This design was run with modified .lib files in place of the original ASAP7 PDK's. Gate delays, capacitances and power were changed (see the excerpt below), so these are not the results of the original ASAP7. The PDK's .lef, .gds and wire RC files are unchanged.

[config.mk]
export PLATFORM = asap7
export DESIGN_NAME = pipe_stage_reg
export DESIGN_NICKNAME = d
export VERILOG_FILES = /design/src/rtl/pipe_pkg.sv /design/src/rtl/pipe_sat_counter.sv /design/src/rtl/pipe_stage_reg.sv
export SDC_FILE = /design/constraint.sdc
export NUM_CORES = 1
export LEC_CHECK = 0
export BUFFER_PORTS_ARGS = -buffer_cell BUFx2_ASAP7_75t_R
export CELL_PAD_IN_SITES_DETAIL_PLACEMENT = 0
export CELL_PAD_IN_SITES_GLOBAL_PLACEMENT = 1
export CORE_MARGIN = 1.2
export CORE_UTILIZATION = 50
export CORNER = WC
export CTS_BUF_LIST = BUFx4_ASAP7_75t_R
export DETAILED_ROUTE_END_ITERATION = 16
export GPL_TIMING_DRIVEN = 0
export PLACE_DENSITY = 0.95
export SLEW_MARGIN = 20
export SYNTH_ARGS = -nofsm -noshare
export SYNTH_HDL_FRONTEND = slang
export SYNTH_HIERARCHICAL = 1
export SYNTH_MINIMUM_KEEP_SIZE = 0
export SYNTH_SLANG_ARGS = --single-unit
export WC_NLDM_LIB_FILES = /design/modified/asap7sc7p5t_AO_RVT_SS_nldm_211120.lib /design/modified/asap7sc7p5t_INVBUF_RVT_SS_nldm_220122.lib /design/modified/asap7sc7p5t_OA_RVT_SS_nldm_211120.lib /design/modified/asap7sc7p5t_SIMPLE_RVT_SS_nldm_211120.lib /design/modified/asap7sc7p5t_SEQ_RVT_SS_nldm_220123.lib
[constraint.sdc]
# times in ps, capacitances in fF
create_clock -name clk -period 920 [get_ports clk]
set_input_delay 92 -clock clk [delete_from_list [all_inputs] [get_ports clk]]
set_output_delay 92 -clock clk [all_outputs]
set_load 5 [all_outputs]
[src/rtl/pipe_pkg.sv]
// Shared types and constants for the elastic pipeline stage register.
// The state enum is shared so sibling stages and benches agree on the encoding.
package pipe_pkg;

    typedef enum logic [1:0] {
        EMPTY = 2'd0,
        BUSY  = 2'd1,
        FULL  = 2'd2
    } pipe_state_e;

    localparam int unsigned PERF_CNT_W = 32;

    // EX/MEM control bit positions
    localparam int unsigned CTRL_MEM_TO_REG = 0;
    localparam int unsigned CTRL_MEM_WRITE  = 1;

endpackage

[src/rtl/pipe_sat_counter.sv]
// Enabled up-counter that sticks at all-ones; async active-low reset.
module pipe_sat_counter #(
    parameter int unsigned WIDTH = 32
) (
    input  logic             clk,
    input  logic             rst_n,
    input  logic             en,
    output logic [WIDTH-1:0] count
);

    always_ff @(posedge clk or negedge rst_n) begin
        if (!rst_n) begin
            count <= '0;
        end else if (en && (count != {WIDTH{1'b1}})) begin
            count <= count + 1'b1;
        end
    end

endmodule

[src/rtl/pipe_stage_reg.sv]
// Elastic pipeline register with a two-entry skid buffer and registered in_ready.
// Define PIPE_STAGE_PERF_EN to add the stall/bubble performance counters.
module pipe_stage_reg
    import pipe_pkg::*;
#(
    parameter int unsigned DATA_W = 32,
    parameter int unsigned PC_W   = 16,
    parameter int unsigned CTRL_W = 2
) (
    input  logic              clk,
    input  logic              rst_n,
    input  logic              flush,
    input  logic              in_valid,
    output logic              in_ready,
    input  logic [CTRL_W-1:0] in_ctrl,
    input  logic [PC_W-1:0]   in_pc,
    input  logic [DATA_W-1:0] in_rd2,
    input  logic [DATA_W-1:0] in_alu,
    output logic              out_valid,
    input  logic              out_ready,
    output logic [CTRL_W-1:0] out_ctrl,
    output logic [PC_W-1:0]   out_pc,
    output logic [DATA_W-1:0] out_rd2,
    output logic [DATA_W-1:0] out_alu
`ifdef PIPE_STAGE_PERF_EN
   ,output logic [PERF_CNT_W-1:0] stall_cycles,
    output logic [PERF_CNT_W-1:0] bubble_cycles
`endif
);

    localparam int unsigned PAY_W = CTRL_W + PC_W + 2 * DATA_W;

    pipe_state_e      state_q, state_d;
    logic [PAY_W-1:0] main_q, main_d;
    logic [PAY_W-1:0] skid_q, skid_d;
    logic [PAY_W-1:0] in_pay;
    logic             in_ready_q;
    logic [CTRL_W-1:0] main_ctrl;
    logic             accept;
    logic             fire;

    assign in_pay = {in_ctrl, in_pc, in_rd2, in_alu};
    assign accept = in_valid & in_ready_q;
    assign fire   = out_valid & out_ready;

    always_comb begin
        state_d = state_q;
        main_d  = main_q;
        skid_d  = skid_q;
        case (state_q)
            EMPTY: begin
                if (accept) begin
                    state_d = BUSY;
                    main_d  = in_pay;
                end
            end
            BUSY: begin
                if (accept && fire) begin
                    main_d = in_pay;
                end else if (accept) begin
                    state_d = FULL;
                    skid_d  = in_pay;
                end else if (fire) begin
                    state_d = EMPTY;
                end
            end
            FULL: begin
                if (fire) begin
                    state_d = BUSY;
                    main_d  = skid_q;
                end
            end
            default: state_d = EMPTY;
        endcase
        // Flush wins: drop any accept and leave the outputs showing the old payload.
        if (flush) begin
            state_d = EMPTY;
            main_d  = main_q;
            skid_d  = skid_q;
        end
    end

    always_ff @(posedge clk or negedge rst_n) begin
        if (!rst_n) begin
            state_q    <= EMPTY;
            main_q     <= '0;
            skid_q     <= '0;
            in_ready_q <= 1'b0;
        end else begin
            state_q    <= state_d;
            main_q     <= main_d;
            skid_q     <= skid_d;
            in_ready_q <= (state_d != FULL);
        end
    end

    assign in_ready  = in_ready_q;
    assign out_valid = (state_q != EMPTY);
    assign {main_ctrl, out_pc, out_rd2, out_alu} = main_q;
    // Bubbles must never carry live write enables downstream.
    assign out_ctrl = main_ctrl & {CTRL_W{out_valid}};

`ifdef PIPE_STAGE_PERF_EN
    pipe_sat_counter #(
        .WIDTH(PERF_CNT_W)
    ) u_stall_cnt (
        .clk  (clk),
        .rst_n(rst_n),
        .en   (out_valid & ~out_ready),
        .count(stall_cycles)
    );

    pipe_sat_counter #(
        .WIDTH(PERF_CNT_W)
    ) u_bubble_cnt (
        .clk  (clk),
        .rst_n(rst_n),
        .en   (~out_valid),
        .count(bubble_cycles)
    );
`endif

endmodule

[asap7_excerpts/config.mk]
# Some lines of asap7/config.mk
# The design's config.mk overrides what is set with ?=.
export DONT_USE_CELLS          = *x1p*_ASAP7* *xp*_ASAP7*
export DONT_USE_CELLS          += SDF* ICG*
export MIN_ROUTING_LAYER       ?= M2
export MIN_CLK_ROUTING_LAYER   ?= M4
export MAX_ROUTING_LAYER       ?= M7
[asap7_excerpts/tech.lef]
# Some lines of asap7/lef/asap7_tech_1x_201209.lef
LAYER M1
  TYPE ROUTING ;
  DIRECTION VERTICAL ;
  PITCH 0.036 ;
  WIDTH 0.018 ;
END M1
LAYER M2
  TYPE ROUTING ;
  DIRECTION HORIZONTAL ;
  WIDTH 0.018 ;
  PITCH 0.045 0.036 ;
END M2
LAYER M3
  TYPE ROUTING ;
  DIRECTION VERTICAL ;
  PITCH 0.036 ;
  WIDTH 0.018 ;
END M3
LAYER M4
  TYPE ROUTING ;
  DIRECTION HORIZONTAL ;
  PITCH 0.048 ;
  WIDTH 0.024 ;
END M4
LAYER M5
  TYPE ROUTING ;
  DIRECTION VERTICAL ;
  PITCH 0.048 ;
  WIDTH 0.024 ;
END M5
LAYER M6
  TYPE ROUTING ;
  DIRECTION HORIZONTAL ;
  PITCH 0.064 ;
  WIDTH 0.032 ;
END M6
LAYER M7
  TYPE ROUTING ;
  DIRECTION VERTICAL ;
  PITCH 0.064 ;
  WIDTH 0.032 ;
  TYPE ROUTING ;
  DIRECTION VERTICAL ;
END M7
# Some lines of asap7/lef/asap7sc7p5t_28_R_1x_220121a.lef
SITE asap7sc7p5t
  CLASS CORE ;
  SIZE 0.054 BY 0.270 ;
END asap7sc7p5t
[asap7_excerpts/setRC.tcl]
# Some lines of asap7/setRC.tcl
# Resistance in kohm and capacitance in fF, per um of wire. Final timing uses extracted values instead.
set_layer_rc -layer M2 -resistance 4.62311E-02 -capacitance 1.84542E-01
set_layer_rc -layer M3 -resistance 3.63251E-02 -capacitance 1.53955E-01
set_layer_rc -layer M4 -resistance 2.03083E-02 -capacitance 1.89434E-01
set_layer_rc -layer M5 -resistance 1.93005E-02 -capacitance 1.71593E-01
set_layer_rc -layer M6 -resistance 1.18619E-02 -capacitance 1.76146E-01
set_layer_rc -layer M7 -resistance 1.25311E-02 -capacitance 1.47030E-01
set_wire_rc -signal -resistance 3.23151E-02 -capacitance 1.73323E-01
set_wire_rc -clock -resistance 5.13971E-02 -capacitance 1.44549E-01
[asap7_excerpts/modified/cells.lib]
/* Modified .lib (not the original ASAP7 values) */
/* Excerpt of the modified library that the flow read. Cells: for some kinds of gate, the type with
   the most total area after synthesis (run 1). Some cells of the worst setup path after layout (run
   1) are included. Delay tables are given for some arcs of that path, cut to the rows and columns
   near its slews and loads. The other tables are samples, cut to their first index points. All
   files have the units and conditions of the first. Other cells, attributes and tables are omitted.
   */
/* /design/modified/asap7sc7p5t_AO_RVT_SS_nldm_211120.lib (modified) */
library (asap7sc7p5t_AO_RVT_SS_nldm_211120) {
  delay_model : table_lookup;
  capacitive_load_unit (1,ff);
  leakage_power_unit : "1pW";
  time_unit : "1ps";
  voltage_unit : "1V";
  input_threshold_pct_fall : 50;
  input_threshold_pct_rise : 50;
  nom_voltage : 0.63;
  output_threshold_pct_fall : 50;
  output_threshold_pct_rise : 50;
  slew_lower_threshold_pct_fall : 10;
  slew_lower_threshold_pct_rise : 10;
  slew_upper_threshold_pct_fall : 90;
  slew_upper_threshold_pct_rise : 90;
  lu_table_template (delay_template_7x7_x1) {
    variable_1 : input_net_transition;
    variable_2 : total_output_net_capacitance;
  }
  power_lut_template (power_template_7x7_x1) {
    variable_1 : input_transition_time;
    variable_2 : total_output_net_capacitance;
  }
  cell (AO21x1_ASAP7_75t_R) {
    area : 0.08748;
    leakage_power () {
      value : 1388.15;
    }
    pin (Y) {
      direction : output;
      function : "(A1 * A2) + (B)";
      timing () {
        related_pin : "A1";
        timing_sense : positive_unate;
        timing_type : combinational;
        cell_rise (delay_template_7x7_x1) {
          index_1 ("5, 10, 20");
          index_2 ("0.72, 1.44, 2.88");
          values ( \
            "19.6243, 23.8002, 31.4939", \
            "20.6286, 24.807, 32.4995", \
            "22.5709, 26.722, 34.4171" \
          );
        }
      }
      internal_power () {
        related_pin : "B";
        when : "(!A1 * !A2)";
        rise_power (power_template_7x7_x1) {
          index_1 ("5, 10");
          index_2 ("0.72, 1.44, 2.88");
          values ( \
            "0.121374, 0.125356, 0.128399", \
            "0.117858, 0.121994, 0.125324" \
          );
        }
      }
    }
    pin (A1) {
      direction : input;
      capacitance : 0.44762;
    }
    pin (A2) {
      direction : input;
      capacitance : 0.459579;
    }
    pin (B) {
      direction : input;
      capacitance : 0.460353;
    }
  }
}
/* /design/modified/asap7sc7p5t_INVBUF_RVT_SS_nldm_220122.lib (modified) */
library (asap7sc7p5t_INVBUF_RVT_SS_nldm_211120) {
  lu_table_template (delay_template_7x7_x1) {
    variable_1 : input_net_transition;
    variable_2 : total_output_net_capacitance;
  }
  power_lut_template (power_template_7x7_x1) {
    variable_1 : input_transition_time;
    variable_2 : total_output_net_capacitance;
  }
  cell (BUFx2_ASAP7_75t_R) {
    area : 0.0729;
    leakage_power () {
      value : 1206.98;
    }
    pin (Y) {
      direction : output;
      function : "A";
      timing () {
        related_pin : "A";
        timing_sense : positive_unate;
        timing_type : combinational;
        cell_rise (delay_template_7x7_x1) {
          index_1 ("10, 20");
          index_2 ("2.88, 5.76");
          values ( \
            "27.5143, 35.8325", \
            "30.5982, 39.0107" \
          );
        }
        cell_fall (delay_template_7x7_x1) {
          index_1 ("20, 40, 80");
          index_2 ("5.76, 11.52");
          values ( \
            "39.5913, 52.208", \
            "45.6874, 58.1733", \
            "55.8737, 68.559" \
          );
        }
      }
      internal_power () {
        related_pin : "A";
        rise_power (power_template_7x7_x1) {
          index_1 ("5, 10, 20");
          index_2 ("1.44, 2.88");
          values ( \
            "0.149258, 0.156056", \
            "0.147195, 0.153765", \
            "0.142655, 0.148223" \
          );
        }
      }
    }
    pin (A) {
      direction : input;
      capacitance : 0.48624;
    }
  }
  cell (INVx1_ASAP7_75t_R) {
    area : 0.04374;
    leakage_power () {
      value : 417.223;
    }
    pin (Y) {
      direction : output;
      function : "!A";
      timing () {
        related_pin : "A";
        timing_sense : negative_unate;
        timing_type : combinational;
        cell_rise (delay_template_7x7_x1) {
          index_1 ("5, 10, 20");
          index_2 ("0.72, 1.44, 2.88");
          values ( \
            "9.83667, 14.4771, 23.6399", \
            "11.5884, 16.2608, 25.4342", \
            "15.0579, 19.8285, 29.0224" \
          );
        }
      }
    }
    pin (A) {
      direction : input;
      capacitance : 0.601917;
    }
  }
}
/* /design/modified/asap7sc7p5t_OA_RVT_SS_nldm_211120.lib (modified) */
library (asap7sc7p5t_OA_RVT_SS_nldm_211120) {
  lu_table_template (delay_template_7x7_x1) {
    variable_1 : input_net_transition;
    variable_2 : total_output_net_capacitance;
  }
  cell (OA21x2_ASAP7_75t_R) {
    area : 0.10206;
    leakage_power () {
      value : 2395.85;
    }
    pin (Y) {
      direction : output;
      function : "(A1 * B) + (A2 * B)";
      timing () {
        related_pin : "A1";
        timing_sense : positive_unate;
        timing_type : combinational;
        cell_rise (delay_template_7x7_x1) {
          index_1 ("5, 10");
          index_2 ("1.44, 2.88, 5.76");
          values ( \
            "38.6525, 46.0794, 59.042", \
            "40.6124, 48.0494, 61.0163" \
          );
        }
      }
    }
    pin (A1) {
      direction : input;
      capacitance : 0.554045;
    }
    pin (A2) {
      direction : input;
      capacitance : 0.586358;
    }
    pin (B) {
      direction : input;
      capacitance : 0.574137;
    }
  }
}
/* /design/modified/asap7sc7p5t_SIMPLE_RVT_SS_nldm_211120.lib (modified) */
library (asap7sc7p5t_SIMPLE_RVT_SS_nldm_211120) {
  lu_table_template (delay_template_7x7_x1) {
    variable_1 : input_net_transition;
    variable_2 : total_output_net_capacitance;
  }
  cell (AND2x2_ASAP7_75t_R) {
    area : 0.08748;
    leakage_power () {
      value : 1987.44;
    }
    pin (Y) {
      direction : output;
      function : "(A * B)";
      timing () {
        related_pin : "B";
        timing_sense : positive_unate;
        timing_type : combinational;
        cell_rise (delay_template_7x7_x1) {
          index_1 ("40, 80");
          index_2 ("1.44, 2.88");
          values ( \
            "32.1067, 36.7343", \
            "39.6623, 44.4265" \
          );
        }
      }
    }
    pin (A) {
      direction : input;
      capacitance : 0.389322;
    }
    pin (B) {
      direction : input;
      capacitance : 0.426638;
    }
  }
  cell (NAND2x1_ASAP7_75t_R) {
    area : 0.08748;
    leakage_power () {
      value : 856.716;
    }
    pin (Y) {
      direction : output;
      function : "(!A) + (!B)";
      timing () {
        related_pin : "A";
        timing_sense : negative_unate;
        timing_type : combinational;
        cell_rise (delay_template_7x7_x1) {
          index_1 ("20, 40");
          index_2 ("1.44, 2.88");
          values ( \
            "28.1353, 38.6757", \
            "36.448, 47.1715" \
          );
        }
      }
    }
    pin (A) {
      direction : input;
      capacitance : 0.702923;
    }
    pin (B) {
      direction : input;
      capacitance : 0.702577;
    }
  }
  cell (NOR2x1_ASAP7_75t_R) {
    area : 0.08748;
    leakage_power () {
      value : 730.366;
    }
    pin (Y) {
      direction : output;
      function : "(!A * !B)";
      timing () {
        related_pin : "A";
        timing_sense : negative_unate;
        timing_type : combinational;
        cell_rise (delay_template_7x7_x1) {
          index_1 ("5, 10");
          index_2 ("0.72, 1.44, 2.88");
          values ( \
            "10.8769, 14.5039, 21.6789", \
            "12.1499, 15.8039, 23.0084" \
          );
        }
      }
    }
    pin (A) {
      direction : input;
      capacitance : 1.05303;
    }
    pin (B) {
      direction : input;
      capacitance : 1.07033;
    }
  }
  cell (OR3x1_ASAP7_75t_R) {
    area : 0.08748;
    leakage_power () {
      value : 757.096;
    }
    pin (Y) {
      direction : output;
      function : "(A) + (B) + (C)";
      timing () {
        related_pin : "A";
        timing_sense : positive_unate;
        timing_type : combinational;
        cell_rise (delay_template_7x7_x1) {
          index_1 ("5, 10");
          index_2 ("0.72, 1.44, 2.88");
          values ( \
            "24.641, 30.8835, 42.8453", \
            "26.8749, 33.148, 45.1662" \
          );
        }
      }
    }
    pin (A) {
      direction : input;
      capacitance : 0.466802;
    }
    pin (B) {
      direction : input;
      capacitance : 0.434268;
    }
    pin (C) {
      direction : input;
      capacitance : 0.43471;
    }
  }
  cell (TIEHIx1_ASAP7_75t_R) {
    area : 0.04374;
    leakage_power () {
      value : 0.654542;
    }
    pin (H) {
      direction : output;
      function : "1";
    }
  }
}
/* /design/modified/asap7sc7p5t_SEQ_RVT_SS_nldm_220123.lib (modified) */
library (asap7sc7p5t_SEQ_RVT_SS_nldm_220123) {
  lu_table_template (delay_template_7x7) {
    variable_1 : input_net_transition;
    variable_2 : total_output_net_capacitance;
  }
  power_lut_template (passive_power_template_7x1) {
    variable_1 : input_transition_time;
  }
  cell (DFFASRHQNx1_ASAP7_75t_R) {
    area : 0.37908;
    leakage_power () {
      value : 2122.33;
    }
    pin (QN) {
      direction : output;
      function : "IQN";
      timing () {
        related_pin : "CLK";
        timing_sense : non_unate;
        timing_type : rising_edge;
        cell_fall (delay_template_7x7) {
          index_1 ("20, 40");
          index_2 ("2.88, 5.76, 11.52");
          values ( \
            "118.188, 140.376, 175.673", \
            "125.655, 147.828, 183.163" \
          );
        }
      }
    }
    pin (CLK) {
      direction : input;
      capacitance : 0.429642;
      internal_power () {
        when : "(!D * !RESETN * !SETN * !QN)";
        rise_power (passive_power_template_7x1) {
          index_1 ("5, 10, 20");
          values ( \
            "0.254722, 0.252835, 0.249847" \
          );
        }
      }
    }
    pin (D) {
      direction : input;
      capacitance : 0.522533;
    }
    pin (RESETN) {
      direction : input;
      capacitance : 0.696985;
    }
    pin (SETN) {
      direction : input;
      capacitance : 1.01615;
    }
    ff (IQN,IQNN) {
      clear : "!SETN";
      clocked_on : "CLK";
      next_state : "!D";
      preset : "!RESETN";
    }
  }
}
(results with the modified .lib)
* After elaboration in Yosys (flattened, before gate mapping) *
Cells that the tools add are included.

cells by class
  eq/ne operators = 6
  reduce and logical (&&, ||, !) cells = 6
  bitwise logic cells = 5
  muxes and demuxes = 11

operator list
  operator                                                                count
  82-bit two-way mux                                                      3
  82-bit one-hot mux with 3 select lines                                  1
  2-bit two-way mux                                                       6
  2-bit != test (second input constant)                                   4
  2-bit one-hot mux with 3 select lines                                   1
  5-bit AND reduction                                                     1
  4-bit AND reduction                                                     1
  3-bit nonzero test                                                      1
  1-bit bitwise AND                                                       2
  2-bit bitwise AND                                                       1
  2-bit by 1-bit equality test with 1-bit output (second input constant)  1
  2-bit equality test (second input constant)                             1
  2-bit zero test                                                         1
  1-bit NOT                                                               2
  2-bit nonzero test                                                      1
  1-bit logical AND                                                       1

word-level totals
  input port bits = 87
  word-level logic and storage cells = 32
  register bits after elaboration = 167

* Depth between registers and ports, before layout *
Gate-level depths: netlist (run 1).

  word-level depth = 8
  depth in mapped cells = 7
  depth with buffers taken out = 4

* Worst setup path after synthesis (run 1) *
Ideal clock, no wire load.

  path kind = register to register
  start = reg state_q[0]
  end = reg skid_q[0]
  setup slack = 517.7 ps
  buffers on the path = 3
  setup time = 36.7 ps
  arrival = 365.6 ps
  stages on the path, launching flop included = 7
  clock period less this slack = 402.3 ps
  cell sequence = DFFASRHQNx1 > INVx1 > BUFx2 > AND5x1 > BUFx2 > BUFx2 > AO21x1

between the ends
  word-level cells in the longest chain between the ends = 5
  elaborated cells on any way between the ends = 6
  classes of those cells = eq/ne (1); bitwise (2); reduce/logical (3)

RTL lines
  item                               RTL line              text
  from (decl)                        pipe_stage_reg.sv:33  pipe_state_e state_q, state_d;
  from (signal assigned)             pipe_stage_reg.sv:90  state_q <= state_d;
  2-bit nonzero test                 pipe_stage_reg.sv:98  assign out_valid = (state_q != EMPTY);
  1-bit bitwise AND                  pipe_stage_reg.sv:44  assign fire = out_valid & out_ready;
  1-bit logical AND                  pipe_stage_reg.sv:58  if (accept && fire) begin
  1-bit NOT (no line)                n/a
  4-bit AND reduction (no line) (*)  n/a
  to (signal assigned)               pipe_stage_reg.sv:92  skid_q <= skid_d;
  to (decl)                          pipe_stage_reg.sv:35  logic [PAY_W-1:0] skid_q, skid_d;

Every way passes the cells marked *; elsewhere a longest branch is shown, timed or not.
A chain may end at the register's enable or synchronous reset.

* Final worst setup path (run 1) *
  start = reg state_q[1]
  end = out out_ctrl[1]

between the ends
  word-level cells in the longest chain between the ends = 2

RTL lines
  item                RTL line               text
  2-bit nonzero test  pipe_stage_reg.sv:98
  2-bit bitwise AND   pipe_stage_reg.sv:101  assign out_ctrl = main_ctrl & {CTRL_W{out_valid}};
  to (decl)           pipe_stage_reg.sv:21   output logic [CTRL_W-1:0] out_ctrl,

Every way passes these cells.

* The excerpt's cells in the synthesized netlist (run 1) *
instances and area
  cell             count  total area (µm²)
  DFFASRHQNx1      167    63.306
  AO21x1           165    14.434
  BUFx2            169    12.320
  OA21x2           82     8.369
  INVx1            170    7.436
  NOR2x1           84     7.348
  OR3x1            84     7.348
  AND2x2           3      0.262
  NAND2x1          1      0.087
  TIEHIx1          1      0.044
  other types (6)  89     12.743
  all cells        1015   133.699

* Cell delays on the worst setup path of the routed design (run 1) *
With extracted wires. A load is pins plus wire; the timer also models wire resistance, so a delay can differ from the table's value at that load.

start of the path
  path kind = register to output
  clock arrival at the launching flip-flop = 95.7 ps

arc by arc
  cell         arc        edge in and out  input wire delay (ps)  input transition (ps)  load (fF)  cell delay (ps)  arrival at the output (ps)
  DFFASRHQNx1  CLK to QN  rise to fall     0.0                    34.8                   4.05       132.3            228.0
  BUFx2        A to Y     fall to fall     0.5                    79.7                   6.48       57.0             285.5
  NAND2x1      A to Y     fall to rise     0.3                    36.7                   2.17       40.4             326.2
  AND2x2       B to Y     rise to rise     0.5                    50.2                   1.25       33.4             360.0
  BUFx2        A to Y     rise to rise     0.2                    14.7                   5.35       35.8             396.0

at the end point
  arrival = 396.8 ps
  required time = 828.0 ps
  setup slack = 431.2 ps

(results with the modified .lib)
==> impl_metrics.ini, run 1 <==
[timing]
timing.final.crit_share = 0.531
skew_ps = 7.34
tightest_slew_ps = 125
max-slew-margin-rel = 0.610
final-setup-viol-count = 0
rsz0062_at_grt = false
fin_crit_ps = 489
fin_tns_setup_ps = 0
fmax_mhz = 2050
hold_viol_final = 0
finalMaxSlewViolations = 0

[worst_setup_path]
crit_type = reg -> out
arrival_ps = 397
cp_data_required_time_ps = 828
ff2ff_path_depth = 6
r2r_start = state_q[0]
crit_fanout = 10
r2r_slack_ps = 442
cp-end-kind = primary output
worstReg2RegEnd = skid_q[81]
start_kind = flip-flop

[power]
total_power_uw = 592
ir_drop_mv = 1.66
power.leakage_nw = 950
power_density_nw_per_um2 = 3680

[synth]
syn_avg_cell_area_um2 = 0.132
yosysUniqueCellTypes = 16
synth_compound_area_frac = 0.263
ys_warn_count = 32
synthCells = 1015
synth_fa_ha_area_frac = 0
synth_comb_area_leader = compound AO/OA/AOI/OAI gates
synth-seq-cells = 167
synthSimpleGateAreaFrac = 0.115
synth_xor_xnor_area_share = 0
syn_area_um2 = 134
seq_area_frac_synth = 0.474

[finish]
area_delta_synth_final_pct = 20.3
antennaDiodeCount = 0
finish.utilization = 0.609
layout-drive-gt1-share = 0.330
final_cell_area_um2 = 161
final_cell_mix = 339 x BUFx2, 172 x INVx1, 167 x DFFASRHQNx1, 167 x TIEHIx1, 165 x AO21x1
nets = 1460
final_common_cell = BUFx2

[global_routing]
grt-busiest-layer = M2
grt_pass1_wl_um = 4600
grt_util_m2 = 0.238
grt_overflow_total = 0
grtUsageTotal = 0.102
grt_use_m3 = 0.204
grt_pass1_vias = 9266
grt_max_degree = 67
m4_usage = 0.0308

[cts]
cts_tree = built
root_buffer = BUFx4
clock_latency_ps = 96
cts_sinks = 167
cts.repair.resized = 0
cts_buffers = 17
postCtsSetupBuffers = 0
clkTransAtPathRegs_ps = 39
htree_levels = 4
cts_buffer_depth = 2

[outcome]
status = finished, final reports clean

[detailed_routing]
drc = 0
drtIter0Drc = 272
wire_per_inst_um = 1.96
routed_wl_um = 2950
via_count = 10100
drtAntennaViolNets = 0
dr.pass1.iters = 4
vias_per_cell = 6.71

[floorplan]
dieArea_um2 = 352
num_rows = 60
fp.dieH_um = 18.8
start_util = 0.506
core-area_um2 = 264
die_w_um = 18.8
io_pins = 171

[placement]
portBuffers = 170
placed_area_um2 = 158
dp_hpwl_um = 2160
gp_congestion = 0.523

[min_path]
min_path_type = in -> reg
holdPathEnd = skid_q[70]
min_from = in_pc[6]
holdPathStages = 2

[run]
maxCapViolCount = 0
==> worst max-delay path by stage <==
stage / startpoint / to / slack [ps] / depth (start not counted)
4_1_cts: state_q[1] / out_ctrl[1] / 424 / 4
3_3_place_gp: rst_n / main_q[7] / 381 / 1
5_1_grt: state_q[1] / out_ctrl[0] / 408 / 4
2_1_floorplan: state_q[0] / skid_q[0] / 518 / 6
6_report: state_q[1] / out_ctrl[1] / 431 / 4
3_5_place_dp: state_q[1] / main_q[77] / 451 / 5
==> stage by stage <==
| step | hold slack, ps | instances | setup slack (ps) |
|---|---|---|---|
| floorplan | 61.5 | 1181 | 518 |
| global placement | 107 | 1471 | 381 |
| detailed placement | 101 | 1473 | 451 |
| CTS | 6.94 | 1506 | 424 |
| global route | 1.63 | 1506 | 408 |
| finish | 7.77 | 1506 | 431 |
==> cells in the mapped netlist, drive strengths merged <==
library cell | count | area, um2
DFFASRHQN | 167 | 63.3
OR4 | 1 | 0.102
AND4 | 1 | 0.102
INV | 170 | 7.44
BUF | 169 | 12.3
AOI21 | 2 | 0.233
AND5 | 1 | 0.117
AND2 | 3 | 0.262
TIEHI | 1 | 0.0437
NAND2 | 1 | 0.0875
OR3 | 84 | 7.35
AO221 | 82 | 12.0
AO21 | 165 | 14.4
OA21 | 82 | 8.37
OAI21 | 2 | 0.233
NOR2 | 84 | 7.35
==> repair_timing <==
item	CTS	global route
setup endpoints to repair	0	0
hold endpoints to repair	42	0
hold buffers	1	0
==> critical path, stage by stage, from the launching register on <==
cell         delay, ps
DFFASRHQNx1        132
BUFx2               57
NAND2x1             40
AND2x2              33
BUFx2               36
==> cells by family after synthesis <==
family | count (synthesis)
flops | 167
compound gates | 333
simple gates | 175
buf+inv | 339
other cells | 1
==> where the power goes <==
group / switching, mW / internal [mW]
sequential: 0.0247 / 0.253
combinational: 0.0924 / 0.123
clock: 0.0587 / 0.0385
==> layout make-up <==
cell class,count,area [um2]
tap,120,3.50
clock inverter,13,0.977
multi-input combinational,508,50.6
inverter,170,7.44
sequential,167,63.3
clock buffer,19,1.94
fill,1488,103
buffer,169,12.3
timing repair buffer,173,13.4
tie,167,7.30
==> layer usage <==
metal,routed length [um],vias to the layer above
M6,0,0
M2,1030,5425
M5,117,2
M1,-,3853
M7,0,-
M4,348,109
M3,1450,711
==> sequential cells by signal (all words and copies together) (netlist names) <==
name      count
main_q       82
skid_q       82
state_q       2
in_ready      1
No activity file was read; power rests on OpenSTA's default activity.
==> run 2, diff against run 1 <==
- CORE_UTILIZATION: 50 -> 46
- PLACE_DENSITY: 0.95 -> 0.92
- clock period: 920 -> 450 ps (I/O delays scaled with it)
(results with the modified .lib)
==> run 2 against run 1 <==
Net effect: sequential cell count unchanged; critical path depth up 3; non-clock buffer count up 182; core utilization up 0.74 points; combinational power up 120%; first-iteration DRC count up 27%; critical endpoint is now main_q[78]; hold slack worse by 1.2 ps; sequential power up 100%; final cell count up 12%; wire length up 8.8%; power up 110%; die area up 7.6%.
==> impl_metrics.ini, run 2 (synthesis results as in run 1) <==
[detailed_routing]
dr_wl_m3_um = 1570
dr.pass1.iters = 4
wl_m2_um = 1160
drtIter0Drc = 346
routed_wl_um = 3210
drc = 0
via_count = 10855
drtAntennaViolNets = 0
route.m4.wl_um = 376
vias_per_cell = 6.42
wire_per_inst_um = 1.90

[cts]
cts_tree = built
clkTransAtPathRegs_ps = 36
cts_buffers = 17
root_buffer = BUFx4
htree_levels = 4
cts_buffer_depth = 2
cts_sinks = 167
clock_latency_ps = 97

[finish]
multiInputGateArea_um2 = 50.6
final_common_cell = BUFx2
layout-drive-gt1-share = 0.408
final_cells = 1691
final_cell_mix = 498 x BUFx2, 170 x INVx1, 167 x DFFASRHQNx1, 167 x TIEHIx1, 165 x AO21x1
regArea_um2 = 63.3
reg.largest.list = main_q x82, skid_q x82, state_q x2
nets = 1642
area_delta_synth_final_pct = 30.8
antennaDiodeCount = 0
fillers = 1532

[floorplan]
fp.dieH_um = 19.4
core-area_um2 = 284
num_rows = 62
die_w_um = 19.4
io_pins = 171
dieArea_um2 = 378
start_util = 0.471

[timing]
timing.final.crit_share = 0.981
tightest_slew_ps = 132
fmax_mhz = 2260
hold_viol_final = 0
fin_crit_ps = 442
skew_ps = 7.09
fin_tns_setup_ps = 0
setup_ws_ps = 8.34
max-slew-margin-rel = 0.587
finalMaxSlewViolations = 0
final-setup-viol-count = 0
rsz0062_at_grt = false

[worst_setup_path]
crit_path_top_delay_cell = DFFASRHQNx1
crit_fanout = 10
arrival_ps = 506
slowest_delay_ps = 111
path_buf_inv = 3
start_kind = flip-flop
crit_type = reg -> reg
crit_chain = BUFx3, NOR2x1, OR4x1, AOI21x1, BUFx6f, BUFx2, OA21x2
cp-end-kind = flip-flop
r2r_slack_ps = 8
cp_data_required_time_ps = 515
critPathTopFamily = flip-flops

[global_routing]
grt_max_degree = 67
grt_pass1_vias = 10216
grt_pass1_wl_um = 5080
grtUsageTotal = 0.102
grt_overflow_total = 0

[placement]
place_ws_ps = -20.4
gp_congestion = 0.529
dp.cells = 1477
dp_hpwl_um = 2150
portBuffers = 170

[power]
power_density_nw_per_um2 = 7070
ir_drop_mv = 3.15
power.leakage_nw = 1080

[min_path]
min_path_type = in -> reg

[run]
maxCapViolCount = 0

[outcome]
status = finished, final reports clean
## run 2: cell types whose count changed in the layout (fill, tap and decap cells not counted), moves of 2 or more
cell    change
INVx1       -2
BUFx12      +2
INVx4       +3
BUFx2     +159
INVx3       -2
BUFx3      +20
## run 2: worst min-delay path, cell delays in order
cell and delay [ps]:
BUFx2 27, NOR2x1 15, BUFx2 23, OAI21x1 17
## run 2: timing repair
item	CTS	global route
pin swaps	1	0
resized for setup	6	10
gates cloned	0	0
hold buffers	169	7
setup buffers	4	1
endpoints found under the hold margin	128	21
setup endpoints to repair	162	148
## run 2: per-stage QoR
stage | util | hold slack [ps] | cell area [um2] | total power [mW]
floorplan | - | 14.5 | 141 | 0.932
global placement | 0.553 | 72.0 | 157 | 1.01
detailed placement | 0.556 | 53.8 | 158 | 1.02
CTS | 0.612 | 0.700 | 174 | 1.24
global route | 0.616 | 0.374 | 175 | 1.27
finish | 0.616 | 6.61 | 175 | 1.24
## run 2: cell type report
class | instances | area share
Sequential cell | 167 | 0.362
Clock inverter | 12 | 0.00550
Inverter | 170 | 0.0425
Tap cell | 124 | 0.0207
Clock buffer | 19 | 0.0111
Multi-Input combinational cell | 508 | 0.289
Tie cell | 167 | 0.0418
Timing Repair Buffer | 355 | 0.155
Buffer | 169 | 0.0718
## run 2: routing by layer
metal	vias up	GRT usage	part of all wire
M7	-	0	0
M4	113	0.0314	0.12
M1	4216	-	-
M6	0	0	0
M2	5758	0.238	0.36
M3	768	0.205	0.49
M5	0	0.0268	0.033
## run 2: final timing paths
check / start / to / cells past startpoint
max: state_q[0] / main_q[78] / 7
min in group asynchronous: rst_n / skid_q[55] / 5
min: flush / in_ready / 4
max in group asynchronous: rst_n / main_q[73] / 6
min reg2reg: skid_q[19] / skid_q[19] / 2
max reg2reg: state_q[0] / main_q[78] / 7
## run 2: where the power goes
group | leakage, nW | switching (mW) | internal (mW) | total, mW
Clock | 28.8 | 0.122 | 0.0786 | 0.201
Sequential | 226 | 0.0498 | 0.517 | 0.567
Combinational | 825 | 0.196 | 0.271 | 0.468
==> run 3, diff against run 2 <==
- SLEW_MARGIN: 20 -> not set
- clock period: 450 -> 500 ps (I/O delays scaled with it)
(results with the modified .lib)
==> run 3 against run 2 <==
Net effect: final area fell by 0.96%; combinational power down 11%; critical path depth fell by 2; final cell count down 0.77%; sequential power fell by 10%; highest routed layer unchanged; wire length fell by 1.2%; maximum frequency decreased by 8.6%; register-to-register slack improved by 9 ps; setup slack improved by 8.7 ps; via count up 1.2%.
==> impl_metrics.ini, run 3 (synthesis results as in run 1) <==
[finish]
reg.largest.list = main_q x82, skid_q x82, state_q x2
final_common_cell = BUFx2
layout-drive-gt1-share = 0.403
final_cell_mix = 508 x BUFx2, 171 x INVx1, 167 x DFFASRHQNx1, 167 x TIEHIx1, 165 x AO21x1
finish.utilization = 0.610
antennaDiodeCount = 0
nets = 1629
area_delta_synth_final_pct = 29.5
fillers = 1586

[cts]
clock_latency_ps = 97
clkTransAtPathRegs_ps = 37
root_buffer = BUFx4
cts_buffers = 17
postCtsSetupBuffers = 0
cts_buffer_depth = 2
cts_sinks = 167
htree_levels = 4
cts_tree = built

[floorplan]
die_w_um = 19.4
dieArea_um2 = 378
fp.dieH_um = 19.4
start_util = 0.471
io_pins = 171
core-area_um2 = 284
num_rows = 62

[timing]
fmax_mhz = 2070
fin_tns_setup_ps = 0
tightest_slew_ps = 242
finalMaxSlewViolations = 0
max-slew-margin-rel = 0.243
fin_crit_ps = 483
skew_ps = 7.73
hold_viol_final = 0
final-setup-viol-count = 0
timing.final.crit_share = 0.966
rsz0062_at_grt = false
setup_ws_ps = 17.0

[detailed_routing]
routed_wl_um = 3170
dr.pass1.iters = 4
drc = 0
vias_per_cell = 6.54
via_count = 10981
drtIter0Drc = 311
drtAntennaViolNets = 0
wire_per_inst_um = 1.89

[worst_setup_path]
crit_fanout = 10
cp_data_required_time_ps = 565
slowest_delay_ps = 128
path_buf_inv = 1
critPathTopFamily = flip-flops
crit_chain = NOR2x1, OR4x1, AOI21x1, BUFx2, OA21x2
start_kind = flip-flop
arrival_ps = 548
crit_path_top_delay_cell = DFFASRHQNx1
crit_type = reg -> reg
cp-end-kind = flip-flop

[placement]
dp_hpwl_um = 2140
place_ws_ps = 30.3
portBuffers = 170
gp_congestion = 0.529

[global_routing]
grt_pass1_vias = 10248
grt_pass1_wl_um = 5070
grt_max_degree = 66
grt_overflow_total = 0
grtUsageTotal = 0.102

[power]
ir_drop_mv = 2.44
total_power_mw = 1.11
power.leakage_nw = 1050
power_density_nw_per_um2 = 6400

[run]
maxCapViolCount = 0

[outcome]
status = finished, final reports clean

[min_path]
min_path_type = in -> reg
[run 3: per-layer routing]
| metal | wire length (um) | part of all wire | global-route usage | vias up |
|---|---|---|---|---|
| M1 | - | - | - | 4190 |
| M7 | 0 | 0 | 0 | - |
| M4 | 358 | 0.11 | 0.0281 | 121 |
| M5 | 114 | 0.036 | 0.0296 | 0 |
| M2 | 1150 | 0.36 | 0.239 | 5843 |
| M3 | 1540 | 0.49 | 0.204 | 827 |
| M6 | 0 | 0 | 0 | 0 |
[run 3: where the power goes]
part,internal [mW],switching (mW)
Combinational,0.241,0.175
Sequential,0.465,0.0447
Clock,0.0708,0.110
[run 3: stage by stage]
stage | hold WS, ps | instance area, um2 | cells
2_1_floorplan | 19.5 | 141 | 1181
3_3_place_gp | 77.0 | 157 | 1475
3_5_place_dp | 57.1 | 158 | 1477
4_1_cts | 6.01 | 173 | 1678
5_1_grt | 2.93 | 173 | 1678
6_report | 9.16 | 173 | 1678
[run 3: area by class of cell]
type | count | area [um2] | area share
repair buffers | 342 | 25.7 | 0.149
inverters | 170 | 7.44 | 0.0429
flip-flops and latches | 167 | 63.3 | 0.366
tie cells | 167 | 7.30 | 0.0422
clock inverters | 12 | 0.948 | 0.00547
plain buffers | 169 | 12.3 | 0.0711
multi-input cells | 508 | 50.6 | 0.292
well taps | 124 | 3.62 | 0.0209
clock buffers | 19 | 1.94 | 0.0112
[run 3: worst paths after layout]
kind | slack, ps | from | end | depth (start not counted)
worst min-delay path | 9 | in_valid | in_ready | 3
worst max register to register | 17 | state_q[0] | main_q[44] | 5
worst min register to register | 107 | skid_q[58] | skid_q[58] | 2
min in group asynchronous | 21 | rst_n | skid_q[52] | 5
max in group asynchronous | 364 | rst_n | skid_q[73] | 5
worst max-delay path | 17 | state_q[0] | main_q[44] | 5
[run 3: worst reg2reg max path, stage by stage, from the launching register on]
cell and delay, ps:
DFFASRHQNx1 128, NOR2x1 37, OR4x1 87, AOI21x1 69
BUFx2 69, OA21x2 59
[run 3: what timing repair did]
action,in CTS,in global routing
hold endpoints to repair,126,0
hold buffers,170,0
resized for setup,0,0
